<file path="src/rtl/hazard_pkg.sv">
// Shared hazard-unit types: stage tracking record, bubble
// constants and the saturating Tnew step.
package hazard_pkg;

  localparam int HZ_AW = 5;
  localparam int HZ_TW = 2;

  localparam logic [HZ_TW-1:0] TUSE_NONE = '1;
  localparam logic [HZ_AW-1:0] BUBBLE_A  = '0;
  localparam logic [HZ_TW-1:0] BUBBLE_T  = '0;

  typedef struct packed {
    logic [HZ_AW-1:0] a3;
    logic [HZ_TW-1:0] tnew;
  } stage_t;

  localparam stage_t BUBBLE = '{a3: BUBBLE_A, tnew: BUBBLE_T};

  function automatic logic [HZ_TW-1:0] sat_dec(
    input logic [HZ_TW-1:0] t
  );
    return (t == '0) ? '0 : t - HZ_TW'(1);
  endfunction

endpackage

</file>
<file path="src/rtl/hazard_ctrl_md_busy_counter.sv">
// Mult/div occupancy counter: loads on start, counts down
// to zero, busy while nonzero.
module md_busy_counter #(
  parameter int MULT_CYCLES = 5,
  parameter int DIV_CYCLES  = 10
) (
  input  logic clk,
  input  logic reset,
  input  logic start,
  input  logic is_div,
  output logic busy
);

  localparam int MAXC = (DIV_CYCLES > MULT_CYCLES) ?
                        DIV_CYCLES : MULT_CYCLES;
  localparam int CW   = $clog2(MAXC + 1);

  logic [CW-1:0] cnt_q, cnt_d;

  // A start while busy simply reloads.
  always_comb begin
    cnt_d = cnt_q;
    if (start)
      cnt_d = is_div ? CW'(DIV_CYCLES) : CW'(MULT_CYCLES);
    else if (cnt_q != '0)
      cnt_d = cnt_q - CW'(1);
  end

  always_ff @(posedge clk) begin
    if (!reset) cnt_q <= '0;
    else        cnt_q <= cnt_d;
  end

  assign busy = (cnt_q != '0);

endmodule

</file>
<file path="src/rtl/hazard_ctrl.sv">
// Hazard unit: tracks E/M/W producers, derives D-stage stall
// and D/E operand forwarding, plus mult/div busy stalling.
module hazard_ctrl
  import hazard_pkg::*;
#(
  parameter int DW          = 32,
  parameter int AW          = HZ_AW,
  parameter int TW          = HZ_TW,
  parameter int MULT_CYCLES = 5,
  parameter int DIV_CYCLES  = 10
) (
  input  logic          clk,
  input  logic          reset,
  input  logic [AW-1:0] D_A1,
  input  logic [AW-1:0] D_A2,
  input  logic [TW-1:0] D_Tuse1,
  input  logic [TW-1:0] D_Tuse2,
  input  logic [AW-1:0] D_A3,
  input  logic [TW-1:0] D_Tnew,
  input  logic          D_MD,
  input  logic [DW-1:0] D_RD1,
  input  logic [DW-1:0] D_RD2,
  input  logic [DW-1:0] E_RD1,
  input  logic [DW-1:0] E_RD2,
  input  logic          E_start,
  input  logic          E_is_div,
  input  logic [DW-1:0] Data_E,
  input  logic [DW-1:0] Data_M,
  input  logic [DW-1:0] Data_W,
  output logic          stall,
  output logic          md_busy,
  output logic [DW-1:0] RD1_D_final,
  output logic [DW-1:0] RD2_D_final,
  output logic [DW-1:0] RD1_E_final,
  output logic [DW-1:0] RD2_E_final
);

  stage_t        e_q, e_d, m_q, m_d;
  logic [AW-1:0] e_a1_q, e_a1_d, e_a2_q, e_a2_d;
  logic [AW-1:0] w_a3_q, w_a3_d;
  logic          e_u1_q, e_u1_d, e_u2_q, e_u2_d;
  logic          stall1, stall2, md_stall;

  function automatic logic hit(
    input logic [AW-1:0] a,
    input logic [AW-1:0] dst
  );
    return (a != '0) && (a == dst);
  endfunction

  // Younger producer (E) decides whenever it matches.
  function automatic logic src_stall(
    input logic [AW-1:0] a,
    input logic [TW-1:0] tuse,
    input stage_t        e,
    input stage_t        m
  );
    if (tuse == TUSE_NONE) return 1'b0;
    if (hit(a, e.a3))      return e.tnew > tuse;
    return hit(a, m.a3) && (m.tnew > tuse);
  endfunction

  function automatic logic [DW-1:0] fwd(
    input logic          he,
    input logic          hm,
    input logic          hw,
    input logic [DW-1:0] de,
    input logic [DW-1:0] dm,
    input logic [DW-1:0] dw,
    input logic [DW-1:0] dr
  );
    if (he) return de;
    if (hm) return dm;
    if (hw) return dw;
    return dr;
  endfunction

  md_busy_counter #(
    .MULT_CYCLES (MULT_CYCLES),
    .DIV_CYCLES  (DIV_CYCLES)
  ) u_md (
    .clk    (clk),
    .reset  (reset),
    .start  (E_start),
    .is_div (E_is_div),
    .busy   (md_busy)
  );

  assign stall1   = src_stall(D_A1, D_Tuse1, e_q, m_q);
  assign stall2   = src_stall(D_A2, D_Tuse2, e_q, m_q);
  assign md_stall = D_MD && (md_busy || E_start);
  assign stall    = stall1 || stall2 || md_stall;

  assign RD1_D_final = fwd(
    hit(D_A1, e_q.a3) && (e_q.tnew == '0),
    hit(D_A1, m_q.a3) && (m_q.tnew == '0),
    hit(D_A1, w_a3_q),
    Data_E, Data_M, Data_W, D_RD1);

  assign RD2_D_final = fwd(
    hit(D_A2, e_q.a3) && (e_q.tnew == '0),
    hit(D_A2, m_q.a3) && (m_q.tnew == '0),
    hit(D_A2, w_a3_q),
    Data_E, Data_M, Data_W, D_RD2);

  assign RD1_E_final = fwd(
    1'b0,
    e_u1_q && hit(e_a1_q, m_q.a3) && (m_q.tnew == '0),
    e_u1_q && hit(e_a1_q, w_a3_q),
    Data_E, Data_M, Data_W, E_RD1);

  assign RD2_E_final = fwd(
    1'b0,
    e_u2_q && hit(e_a2_q, m_q.a3) && (m_q.tnew == '0),
    e_u2_q && hit(e_a2_q, w_a3_q),
    Data_E, Data_M, Data_W, E_RD2);

  always_comb begin
    e_a1_d = '0;
    e_a2_d = '0;
    e_u1_d = 1'b0;
    e_u2_d = 1'b0;
    e_d    = BUBBLE;
    if (!stall) begin
      e_a1_d = D_A1;
      e_a2_d = D_A2;
      e_u1_d = (D_Tuse1 != TUSE_NONE);
      e_u2_d = (D_Tuse2 != TUSE_NONE);
      e_d    = '{a3: D_A3, tnew: D_Tnew};
    end
    m_d    = '{a3: e_q.a3, tnew: sat_dec(e_q.tnew)};
    w_a3_d = m_q.a3;
  end

  always_ff @(posedge clk) begin
    if (!reset) begin
      e_q    <= BUBBLE;
      e_a1_q <= '0;
      e_a2_q <= '0;
      e_u1_q <= 1'b0;
      e_u2_q <= 1'b0;
      m_q    <= BUBBLE;
      w_a3_q <= '0;
    end else begin
      e_q    <= e_d;
      e_a1_q <= e_a1_d;
      e_a2_q <= e_a2_d;
      e_u1_q <= e_u1_d;
      e_u2_q <= e_u2_d;
      m_q    <= m_d;
      w_a3_q <= w_a3_d;
    end
  end

endmodule

</file>
<file path="config.mk">
export PLATFORM = ihp-sg13g2
export DESIGN_NAME = hazard_ctrl
export DESIGN_NICKNAME = d
export VERILOG_FILES = /design/src/rtl/hazard_pkg.sv /design/src/rtl/hazard_ctrl_md_busy_counter.sv /design/src/rtl/hazard_ctrl.sv
export SDC_FILE = /design/constraint.sdc
export NUM_CORES = 1
export LEC_CHECK = 0
export CAP_MARGIN = 20
export CORE_MARGIN = 22
export CORE_UTILIZATION = 30
export DETAILED_ROUTE_END_ITERATION = 7
export DONT_BUFFER_PORTS = 1
export HOLD_SLACK_MARGIN = 0.02
export PLACE_DENSITY_LB_ADDON = 0.08
export SKIP_CTS_REPAIR_TIMING = 1
export SYNTH_ARGS = -nofsm -noshare
export SYNTH_HDL_FRONTEND = slang
export SYNTH_HIERARCHICAL = 1
export SYNTH_SLANG_ARGS = --single-unit
</file>
<file path="constraint.sdc">
create_clock -name clk -period 1.4 [get_ports clk]
set_clock_uncertainty 0.1 [all_clocks]
set_input_delay 0.21 -clock clk [delete_from_list [all_inputs] [get_ports clk]]
set_output_delay 0.21 -clock clk [all_outputs]
set_load 0.005 [all_outputs]
</file>
* After elaboration in Yosys (flattened, before gate mapping)
Index checks and enable logic that the tools add are counted.
Word-level totals: flip-flop bits (word level) 35, input bits 250, output and inout bits 130
Operators by class: add/subtract/negate cells 2, magnitude comparators 4, equality and inequality tests 14, mux-type cells 55, bitwise logic cells 1, reduce and logical (&&, ||, !) cells 36
Operators by type and width (number):
- 2-to-1 mux 32 bit | 20
- equality test 5 bit | 10
- 2-to-1 mux 1 bit | 32
- logical AND 1 bit | 23
- nonzero test 5 bit | 4
- 2-to-1 mux 4 bit | 3
- > comparator 2 bit | 4
- equality test 2 bit (second input constant) | 2
- zero test 2 bit | 2
- != test 2 bit (second input constant) | 2
- nonzero test 4 bit | 1
- OR reduction 2 bit | 2
- subtractor 4 x 1 -> 4 bit (second input constant) | 1
- logical OR 1 bit | 3
- nonzero test 2 bit | 1
- subtractor 2 x 1 -> 2 bit (second input constant) | 1
- NOT 1 bit | 1

* Logic depth before layout (Yosys ltp)
Gate-level depths: netlist of run 1.
depth after elaboration 10, mapped depth 9, gate-level depth less buffers 5

* Cells and area by module
The synthesis of run 1 kept the hierarchy.
By module, submodules not included:
- hazard_ctrl | times used 1, cells each 795, area an instance 10030.0 um^2, seq. area each 1518.7 um^2
- md_busy_counter | times used 1, cells each 21, area an instance 362.9 um^2, seq. area each 196.0 um^2

* Worst setup path before layout of run 1
No wires, ideal clock.
path type input -> output, from input D_A1[4], to output RD1_D_final[10], arrival time 1.150 ns, data required time 1.090 ns, path slack -0.060 ns, stages 9, cells stage by stage buf_8 -> nor4_2 -> a221oi_1 -> buf_1 -> and2_1 -> buf_2 -> buf_4 -> a221oi_1 -> o21ai_1
On the way: cells in the longest elaborated chain, start to end 8
RTL lines:
- start: declaration | RTL line hazard_ctrl.sv:14 | input logic [AW-1:0] D_A1,
- equality test 5 bit / nonzero test 5 bit (equally long branches) | RTL line hazard_ctrl.sv:48 | return (a != '0) && (a == dst);
- logical AND 1 bit | RTL line hazard_ctrl.sv:48
- 2-to-1 mux 1 bit / logical AND 1 bit (equally long branches) | RTL line hazard_ctrl.sv:74, hazard_ctrl.sv:96
- 2-to-1 mux 1 bit / 2-to-1 mux 32 bit (equally long branches) | RTL line hazard_ctrl.sv:74, hazard_ctrl.sv:73
- 2-to-1 mux 1 bit / 2-to-1 mux 32 bit (equally long branches) | RTL line hazard_ctrl.sv:73, hazard_ctrl.sv:74
- 2-to-1 mux 32 bit | RTL line hazard_ctrl.sv:75 | return dr;
- 2-to-1 mux 32 bit | RTL line hazard_ctrl.sv:74 | if (hw) return dw;
- 2-to-1 mux 32 bit * | RTL line hazard_ctrl.sv:73 | if (hm) return dm;
- end: declaration | RTL line hazard_ctrl.sv:32 | output logic [DW-1:0] RD1_D_final,
Mark *: on every way between the ends. The rest lies on a longest branch, timed or not. The select of a mux whose other input is x is not followed.

* Worst setup path after layout of run 1
from register w_a3_q[1], to output RD2_E_final[10]
On the way: cells in the longest elaborated chain, start to end 7
RTL lines:
- start: declaration | RTL line hazard_ctrl.sv:40 | logic [AW-1:0] w_a3_q, w_a3_d;
- start signal: assignment | RTL line hazard_ctrl.sv:151 | w_a3_q <= w_a3_d;
- equality test 5 bit * | RTL line hazard_ctrl.sv:48
- logical AND 1 bit * | RTL line hazard_ctrl.sv:48
- logical AND 1 bit * | RTL line hazard_ctrl.sv:115 | e_u2_q && hit(e_a2_q, w_a3_q),
- 2-to-1 mux 1 bit (2 in series) | RTL line hazard_ctrl.sv:74
- 2-to-1 mux 32 bit * | RTL line hazard_ctrl.sv:75
- 2-to-1 mux 32 bit * | RTL line hazard_ctrl.sv:74
- end: declaration | RTL line hazard_ctrl.sv:35 | output logic [DW-1:0] RD2_E_final
Marked as above.

==> out/metrics.yaml, run 1 <==
timing:
  finalCritPeriodShare_pct: 130
  final.min_clock_period_ns: 1.82
  timing.fmax_mhz: 549
  timing.final.hold_violations: 0
  slack_of_the_critical_path_ns: -0.422
  max_slew.worst_pin.slew_ns: 0.299
  timing.slew.headroom_pct: 88.1
  hold_ws_ns: 0.0285
  setup-violations-final: 148
  max_fanout_violation_count: 0
  maxSlewViolCount: 0
  grt_setup_unrepaired: "true"
global_routing:
  number_of_antenna_violations_at_the_first_check_in_global_routing: 0
  grt_pass1_vias: 6663
  grt_usage_pct: 9.99
  grt_max_degree: 33
  global_route_wire_length_before_repair_um: 57800
  grt-ovfl-total: 0
clocking:
  cts.path.max_buffers: 2
  worstSkewPairLatency_ns: 0.17
  clock_buffers_created_by_tritoncts: 9
  clock_sink_count: 35
  clock_tree.htree_level_count: 3
  path_clk_slew_ns: 0.03
  tritoncts: "built"
  cts_root_buffer: "buf_8"
synthesis:
  yosysWarnings: 4
  synthesis.instances: 816
  synth-seq-area-share_pct: 16.5
  yosys.cell_types.count: 31
  largest_area_contributor_in_the_netlist: "mux2_1"
  fraction_of_post_synthesis_cell_area_in_the_top_cell_type_by_area_pct: 22.5
  synth_area_mm2: 0.0104
  prevailing_post_synth_register_cell: "dfrbpq_1"
  synth.avg_cell_area_um2: 12.7
  synthesized_flop_and_latch_total: 35
  synth_most_common_cell: "mux2_1"
  netlist_top_cells_count: "129 x mux2_1, 103 x inv_1, 100 x a21oi_1"
  post_synth_main_area_contributors: "mux2_1 23%, dfrbpq_1 16%, a221oi_1 9.9%"
placement:
  hpwl_um: 36800
  gpl.final_weighted_congestion: 0.622
  portBuffers: 0
status:
  outcome: "finished, violations left"
  violations: "setup timing"
flow_run:
  cap_violations: 0
floorplan:
  die-width_um: 230
  initial_core_utilization_pct: 30.2
  die_area_mm2: 0.0530
  pin_count: 380
  rows: 49
  die_height_um: 230
  n_tap_cell: 0
  core_area_mm2: 0.0344
critical_path:
  worst-endpoint-required_ns: 1.09
  reg2reg_depth: 10
  crit_fanout: 8
  worst_ep_arrival_time_ns: 1.51
  cp-end-kind: "output port"
  startpoint_type: "register"
  critical_path_class: "register to output port"
cells_and_area:
  final_layout_size_suffix_gt1_share_pct: 19.2
  area.growth.synth_to_final_pct: 33.2
  final_core_util_pct: 40.2
  finish.net_count: 1258
  antenna_cells_inserted: 0
worst_hold_path:
  worstHoldPathCells: 1
  timing.hold.worst.class: "primary input to register"
pwr:
  power-per-cell-area_mw_per_mm2: 258
  static-leakage-power_nw: 1380
  ir_worst_vdd_v: 0.00578
  report.power.total_mw: 3.56
detailed_routing:
  drt-total-wl_um: 43100
  first_pass_iters: 4
  initialDrtViolationCount: 408
  detail_route.vias_per_cell: 6.71
  via_count: 6786
  route.detailed.drc: 0
  drt-wirelength-per-cell_um: 42.6
  ant_nets: 0
==> critical path, cell delays in order, from the launching register on <==
cell and delay [ns]:
dfrbpq_2 0.22, xnor2_1 0.10, nand4_1 0.15, nor3_2 0.21
buf_8 0.14, buf_16 0.07, buf_16 0.07, buf_1 0.07
mux2_1 0.16, mux2_1 0.14
==> sequential cells by signal, indices dropped and copies added (netlist names), 2 cells and up <==
name,flops
e_a2_q,5
e_a1_q,5
e_q,7
m_q,2
u_md/cnt_q,4
w_a3_q,5
w_a3_d,5
==> placed cells by master (no fill, tap or decap), types with 9 or more instances in the layout <==
cell,instances
o21ai_1,73
dfrbpq_1,21
and2_1,13
mux2_1,129
and4_1,19
buf_1,90
buf_16,21
buf_4,23
inv_1,108
dfrbpq_2,14
a221oi_1,71
or2_1,9
buf_8,66
nor2b_1,35
buf_2,50
xnor2_1,17
nand2_1,39
a21oi_1,97
tiehi,35
xor2_1,28
==> final timing paths <==
kind              from         endpoint  slack (ns)
max          w_a3_q[1]  RD2_E_final[10]       -0.42
min              reset    u_md/cnt_q[3]        0.03
max reg2reg     e_q[5]        e_a2_q[1]       -0.24
min reg2reg  w_a3_d[3]        w_a3_q[3]        0.22
==> cell type report <==
type	count	area (um^2)
clock buffer	9	212
clock inverter	5	27.2
fill	2244	20600
inverter	103	561
multi-input combinational	583	7310
sequential	35	1740
tie	35	254
timing repair buffer	241	3740
==> power breakdown <==
| part | total [mW] | switching [mW] | internal, mW |
|---|---|---|---|
| Combinational | 1.34 | 0.605 | 0.732 |
| Clock | 0.779 | 0.296 | 0.482 |
| Sequential | 1.45 | 0.0275 | 1.42 |
==> through the flow <==
stage / instances / setup TNS [ns] / setup WS (ns) / instance area (um^2)
floorplan: 849 / -2.44 / -0.0211 / 10700
global placement: 947 / -34.21 / -0.376 / 12400
detailed placement: 947 / -34.27 / -0.376 / 12400
CTS: 961 / -58.61 / -0.573 / 12600
global route: 1011 / -64.54 / -0.536 / 13800
finish: 1011 / -48.98 / -0.422 / 13800
==> kinds of logic (layout without fill, tap and decap cells) <==
| group | after synthesis | count (layout) | share of synthesized area (%) |
|---|---|---|---|
| XOR/XNOR | 45 | 45 | 6.28 |
| AO/OA/AOI/OAI | 244 | 244 | 25.0 |
| other | 2 | 35 | 0.140 |
| flip-flops | 35 | 35 | 16.5 |
| multiplexers | 129 | 129 | 22.5 |
| AND/OR/NAND/NOR | 165 | 165 | 15.9 |
| buffers and inverters | 196 | 358 | 13.6 |
==> layer usage <==
layer	wire (um)	vias up	global-route usage, %
Metal5	22	-	0
Metal1	-	3247	-
Metal3	20600	233	17.0
Metal2	21000	3302	23.4
Metal4	1530	4	0.211
No activity file was read; power rests on OpenSTA's default activity.
==> inputs of run 2 (changes only) <==
REMOVE_ABC_BUFFERS = 1   (was unset)
TNS_END_PERCENT = 100   (was unset)
==> run 2 against run 1 <==
The run still ends with setup timing unresolved. Die area stayed put. Combinational power hardly changed. Critical path depth stayed put. Register-to-register slack better by 0.04 ns. Critical path type unchanged. Largest cell class unchanged.
==> out/metrics.yaml, run 2 (synthesized netlist as in run 1, its figures left out) <==
cells_and_area:
  final_core_util_pct: 41.0  # +0.76 points
  area.growth.synth_to_final_pct: 35.7
  finish.net_count: 1258  # unchanged
  layout.filler_cells: 2215  # -1.3%
  mostFrequentLayoutCells: "127 x mux2_1, 108 x inv_1, 85 x buf_1"
  post-route-cell-area_mm2: 0.0141  # +1.9%
  antenna_cells_inserted: 0  # unchanged
  final_common_cell: "mux2_1"
  final_layout_size_suffix_gt1_share_pct: 20.7  # +1.5 points
  largest_reg_flops: 7  # unchanged
  final_cell_count_no_fill: 1011  # unchanged
  regMostFlops: "e_q"
clocking:
  cts_root_buffer: "buf_8"
  tritoncts: "built"
  clock_sink_count: 35  # unchanged
  clock_buffers_created_by_tritoncts: 9  # unchanged
  path_clk_slew_ns: 0.03  # about the same
  cts.path.max_buffers: 2  # unchanged
  clock_tree.htree_level_count: 3  # unchanged
  worstSkewPairLatency_ns: 0.17  # about the same
timing:
  maxSlewViolCount: 0  # unchanged
  grt_setup_unrepaired: "true"
  finalCritPeriodShare_pct: 130  # -0.52 points
  timing.fmax_mhz: 551  # +0.40%
  timing.slew.headroom_pct: 87.7  # -0.33 points
  timing.final.hold_violations: 0  # unchanged
  setup_tns_ns: -46.80  # +2.18 ns
  max_fanout_violation_count: 0  # unchanged
  max_slew.worst_pin.slew_ns: 0.308  # +0.00832 ns
  slack_of_the_critical_path_ns: -0.414  # +0.00731 ns
  setup-violations-final: 148  # unchanged
  final.min_clock_period_ns: 1.81  # -0.00731 ns
floorplan:
  pin_count: 380  # unchanged
  die-width_um: 230  # unchanged
  die_height_um: 230  # unchanged
  die_area_mm2: 0.0530  # unchanged
  initial_core_utilization_pct: 30.2  # unchanged
  rows: 49  # unchanged
  core_area_mm2: 0.0344  # unchanged
  n_tap_cell: 0  # unchanged
pwr:
  report.power.total_mw: 3.58  # +0.36%
  static-leakage-power_nw: 1370  # -0.77%
  ir_worst_vdd_v: 0.00411  # -29%
  power-per-cell-area_mw_per_mm2: 254  # -1.5%
placement:
  gpl.final_weighted_congestion: 0.629  # +1.2%
  place_area_mm2: 0.0125  # +1.1%
  dp_cells: 954  # +0.74%
  hpwl_um: 37100  # +1.0%
  portBuffers: 0  # unchanged
global_routing:
  grt_usage_pct: 10.1  # +0.10 points
  grt-ovfl-total: 0  # unchanged
  number_of_antenna_violations_at_the_first_check_in_global_routing: 0  # unchanged
  grt_pass1_vias: 6554  # -1.6%
  global_route_wire_length_before_repair_um: 58100  # +0.64%
  grt_max_degree: 33  # unchanged
detailed_routing:
  metal3_length_um: 20900  # +1.8%
  via_count: 6842  # +0.83%
  detail_route.vias_per_cell: 6.77  # +0.83%
  initialDrtViolationCount: 431  # +5.6%
  route.metal4.wl_um: 1200  # -21%
  drt-wirelength-per-cell_um: 42.7  # +0.23%
  routed_length_on_metal2_um: 21000  # +0.30%
  first_pass_iters: 4  # unchanged
  route.detailed.drc: 0  # unchanged
  highest-signal-layer: "Metal5"
  ant_nets: 0  # unchanged
  drt-total-wl_um: 43200  # +0.23%
critical_path:
  crit_chain: "buf_2 -> xnor2_1 -> nand4_1 -> nor3_2 -> buf_8 -> buf_16 -> buf_16 -> mux2_1 -> mux2_1"
  startpoint_type: "register"
  worst-endpoint-required_ns: 1.09  # about the same
  worst_ep_arrival_time_ns: 1.50  # about the same
  cp-end-kind: "output port"
  critical_path.max_stage_delay_ns: 0.21  # about the same
  crit_slowest_cell: "dfrbpq_2"
  reg2reg_depth: 11  # +1
  crit_fanout: 8  # unchanged
  critical_path_class: "register to output port"
worst_hold_path:
  timing.hold.worst.class: "primary input to register"
  worstHoldPathCells: 1  # unchanged
status:
  violations: "setup timing"
  outcome: "finished, violations left"
flow_run:
  cap_violations: 0  # unchanged
run 2: cell types whose count changed in the layout (fill, tap and decap cells not counted), sizes merged:
cell | previous run | this run
buf | 250 | 247
dlygate4sd3 | 0 | 3
run 2: cell type report:
| type | instances | area, um^2 | area share, % |
|---|---|---|---|
| clock buffer | 9 | 212 | 1.51 |
| clock inverter | 5 | 27.2 | 0.193 |
| inverter | 103 | 561 | 3.98 |
| multi-input combinational | 583 | 7400 | 52.5 |
| sequential | 35 | 1730 | 12.2 |
| tie | 35 | 254 | 1.80 |
| timing repair buffer | 241 | 3920 | 27.8 |
run 2: power by group:
| group | internal, mW | total (mW) | switching (mW) |
|---|---|---|---|
| clock | 0.482 | 0.778 | 0.295 |
| sequential | 1.42 | 1.44 | 0.0247 |
| combinational | 0.739 | 1.36 | 0.618 |
run 2: stage by stage:
stage	setup WS [ns]	hold WS, ns
after floorplan	-1.92	0.180
after global placement	-0.386	0.210
after detailed placement	-0.384	0.211
after CTS	-0.585	0.0256
after global routing	-0.553	0.0231
final	-0.414	0.0298
run 2: path summary, 6_finish.rpt:
path	start	end	slack, ns
min reg2reg	w_a3_d[1]	w_a3_q[1]	0.25
max reg2reg	w_a3_d[2]	e_q[4]	-0.20
min	reset	w_a3_d[4]	0.03
max	w_a3_q[2]	RD1_E_final[29]	-0.41
run 2: metal layers:
layer   GRT usage [%]  up-vias
Metal5              0        -
Metal4         0.0590        2
Metal3           17.3      212
Metal2           23.6     3375
Metal1              -     3253
run 2: critical path: cells and delay by family (launching register included):
kind                      cells  cell delay [ns]
buffers and inverters         4             0.39
and+or+nand+nor               2             0.35
muxes                         2             0.29
DFF                           1             0.21
xor gates and xnor gates      1             0.09
==> inputs of run 3 (changes only) <==
ABC_AREA = 1   (was unset)
==> run 3 against run 2 <==
Flip-flop and latch count unchanged. Non-clock buffer count rose by 18. Global-route usage shrank 0.097 points. Sequential share of layout area is 1.9 points lower. Highest routed layer unchanged. Hold slack worse by 0.0073 ns. Combinational power rose by 24%. Critical endpoint is now RD2_D_final[23]. Die area up 18%. Register-to-register slack better by 0.24 ns. Sequential power hardly changed. The flow still finishes with violations (setup timing). Count of clock-buffer cells in the layout unchanged. Largest power group is now combinational logic. Final cell count rose by 42%. Routed wire length increased by 18%.
==> out/metrics.yaml, run 3 <==
floorplan:
  n_tap_cell: 0  # unchanged
  rows: 54  # +10%
  die-width_um: 250  # +8.8%
  die_height_um: 250  # +8.8%
  pin_count: 380  # unchanged
  die_area_mm2: 0.0627  # +18%
  core_area_mm2: 0.0420  # +22%
  initial_core_utilization_pct: 30.4  # +0.21 points
global_routing:
  global_route_wire_length_before_repair_um: 67700  # +16%
  grt_usage_pct: 9.99  # -0.097 points
  grt_pass1_vias: 7930  # +21%
  grt_max_degree: 15  # -55%
  grt-ovfl-total: 0  # unchanged
  number_of_antenna_violations_at_the_first_check_in_global_routing: 0  # unchanged
clocking:
  cts.path.max_buffers: 2  # unchanged
  clock_sink_count: 35  # unchanged
  tritoncts: "built"
  worstSkewPairLatency_ns: 0.17  # about the same
  cts_root_buffer: "buf_8"
  path_clk_slew_ns: 0.03  # about the same
  clock_buffers_created_by_tritoncts: 9  # unchanged
  clock_tree.htree_level_count: 3  # unchanged
synthesis:
  synthesis.instances: 1233  # +51%
  synth-seq-area-share_pct: 13.4  # -3.1 points
  post_synth_main_area_contributors: "nand2_1 18%, dfrbpq_1 13%, nand3_1 10%"
  netlist_top_cells_count: "313 x nand2_1, 150 x nor2_1, 141 x nand3_1"
  synth.avg_cell_area_um2: 10.4  # -19%
  synth_most_common_cell: "nand2_1"
  fraction_of_post_synthesis_cell_area_in_the_top_cell_type_by_area_pct: 17.8  # -4.8 points
  yosysWarnings: 4  # unchanged
  synthesized_flop_and_latch_total: 35  # unchanged
  synth_area_mm2: 0.0128  # +23%
  yosys.cell_types.count: 29  # -6.5%
  largest_area_contributor_in_the_netlist: "nand2_1"
  prevailing_post_synth_register_cell: "dfrbpq_1"
timing:
  maxSlewViolCount: 0  # unchanged
  max_slew.worst_pin.slew_ns: 0.231  # -0.0764 ns
  timing.final.hold_violations: 0  # unchanged
  slack_of_the_critical_path_ns: -0.260  # +0.155 ns
  hold_ws_ns: 0.0225  # -0.00735 ns
  finalCritPeriodShare_pct: 119  # -11 points
  final.min_clock_period_ns: 1.66  # -0.155 ns
  timing.slew.headroom_pct: 90.8  # +3.0 points
  grt_setup_unrepaired: "true"
  timing.fmax_mhz: 603  # +9.3%
  setup-violations-final: 128  # -14%
  max_fanout_violation_count: 0  # unchanged
cells_and_area:
  area.growth.synth_to_final_pct: 32.0
  largest_reg_flops: 7  # unchanged
  mostFrequentLayoutCells: "221 x nand2_1, 173 x nor2_2, 141 x nand3_1"
  regMostFlops: "e_q"
  antenna_cells_inserted: 0  # unchanged
  final_layout_size_suffix_gt1_share_pct: 37.3  # +17 points
  multi_input_area_mm2: 0.00966  # +31%
  finish.net_count: 1683  # +34%
  sequential_area_mm2: 0.00174  # +0.95%
  final_common_cell: "nand2_1"
  layout.filler_cells: 2902  # +31%
critical_path:
  worst_r2r_startpoint: "e_q[6]"
  crit_fanout: 8  # unchanged
  rrSetupSlack_ns: 0.04  # +0.24 ns
  worst_ep_arrival_time_ns: 1.35  # -0.15 ns
  reg2reg_depth: 11  # unchanged
  crit-reg2reg-capture: "e_a1_q[0]"
  worst-endpoint-required_ns: 1.09  # about the same
  cp-end-kind: "output port"
  critical_path_class: "register to output port"
  startpoint_type: "register"
placement:
  hpwl_um: 43200  # +16%
  dp_worst_setup_slack_ns: -0.240  # +0.144 ns
  portBuffers: 0  # unchanged
  gpl.final_weighted_congestion: 0.623  # -0.94%
worst_hold_path:
  timing.hold.worst.class: "primary input to register"
  hold_path.startpoint: "reset"
  worstHoldPathCells: 2  # +1
  end_point_of_the_most_critical_hold_path: "u_md/cnt_q[3]"
pwr:
  report.power.total_mw: 3.92  # +9.7%
  static-leakage-power_nw: 1670  # +22%
  power-per-cell-area_mw_per_mm2: 232  # -8.4%
  ir_worst_vdd_v: 0.00781  # +90%
detailed_routing:
  drt-total-wl_um: 50800  # +18%
  ant_nets: 0  # unchanged
  initialDrtViolationCount: 470  # +9.0%
  route.detailed.drc: 0  # unchanged
  first_pass_iters: 5  # +1
  detail_route.vias_per_cell: 5.74  # -15%
  via_count: 8240  # +20%
  drt-wirelength-per-cell_um: 35.3  # -17%
flow_run:
  cap_violations: 0  # unchanged
status:
  outcome: "finished, violations left"
  violations: "setup timing"
## run 3: cell types whose count changed in the layout (fill, tap and decap cells not counted), moves of 29 or more
| cell | before | now |
|---|---|---|
| nor2_2 | 1 | 173 |
| nand2_1 | 39 | 221 |
| o21ai_1 | 73 | 104 |
| nand2_2 | 3 | 95 |
| nand2b_1 | 7 | 36 |
| mux2_1 | 127 | 0 |
| a221oi_1 | 71 | 0 |
| nor2_1 | 2 | 80 |
| nand3_1 | 1 | 141 |
| a21oi_1 | 80 | 16 |
| nand2b_2 | 0 | 32 |
## run 3: logic make-up after synthesis
logic type | count (synthesis) | share of synthesized area, %
AOI/OAI and AO/OA | 140 | 9.93
buffers and inverters | 197 | 16.9
DFF | 35 | 13.4
xor gates and xnor gates | 45 | 5.11
other | 2 | 0.114
and+or+nand+nor | 814 | 54.6
## run 3: final cells by class
class,count,area share (%)
clock buffers,9,1.26
multi-input cells,999,57.2
repair buffers,259,26.0
inverters,94,3.48
tie cells,35,1.51
clock inverters,5,0.161
flip-flops and latches,35,10.3
## run 3: worst max-delay path by stage
stage	start	endpoint	slack [ns]
floorplan	m_q[1]	RD2_D_final[0]	-1.40
global placement	w_a3_q[4]	RD1_D_final[22]	-0.23
detailed placement	w_a3_d[4]	RD1_D_final[15]	-0.24
CTS	w_a3_d[4]	RD1_D_final[15]	-0.44
global route	w_a3_d[2]	RD1_D_final[27]	-0.36
finish	w_a3_d[2]	RD2_D_final[23]	-0.26
## run 3: power by group
group	total (mW)	internal (mW)	switching [mW]
clock network	0.776	0.482	0.292
registers	1.46	1.42	0.0322
logic	1.69	0.801	0.889
## run 3: worst max-delay path, cell delays in order, from the launching register on
cell and delay, ns:
dfrbpq_2 0.20, xnor2_1 0.11, nand2_2 0.10, nor2_2 0.06
nand3_1 0.09, buf_4 0.11, buf_16 0.09, buf_16 0.08
buf_16 0.07, o21ai_1 0.13, nor2_2 0.07, nor2_2 0.07
## run 3: per-stage QoR
step | instance area, um^2 | TNS, ns | cells | utilization (%)
floorplan | 11400 | -139.28 | 1163 | -
global placement | 14000 | -18.17 | 1369 | 33.3
detailed placement | 14000 | -20.31 | 1369 | 33.3
CTS | 14200 | -45.84 | 1383 | 33.8
global route | 16900 | -38.18 | 1436 | 40.1
finish | 16900 | -23.67 | 1436 | 40.1
## run 3: per-layer routing
metal / part of all wire (%) / wire [um] / up-vias / track usage, %
Metal1: - / - / 4224 / -
Metal5: 0.016 / 8 / - / 0
Metal4: 1.7 / 883 / 4 / 0
Metal3: 47 / 23800 / 149 / 17.0
Metal2: 51 / 26100 / 3863 / 23.7
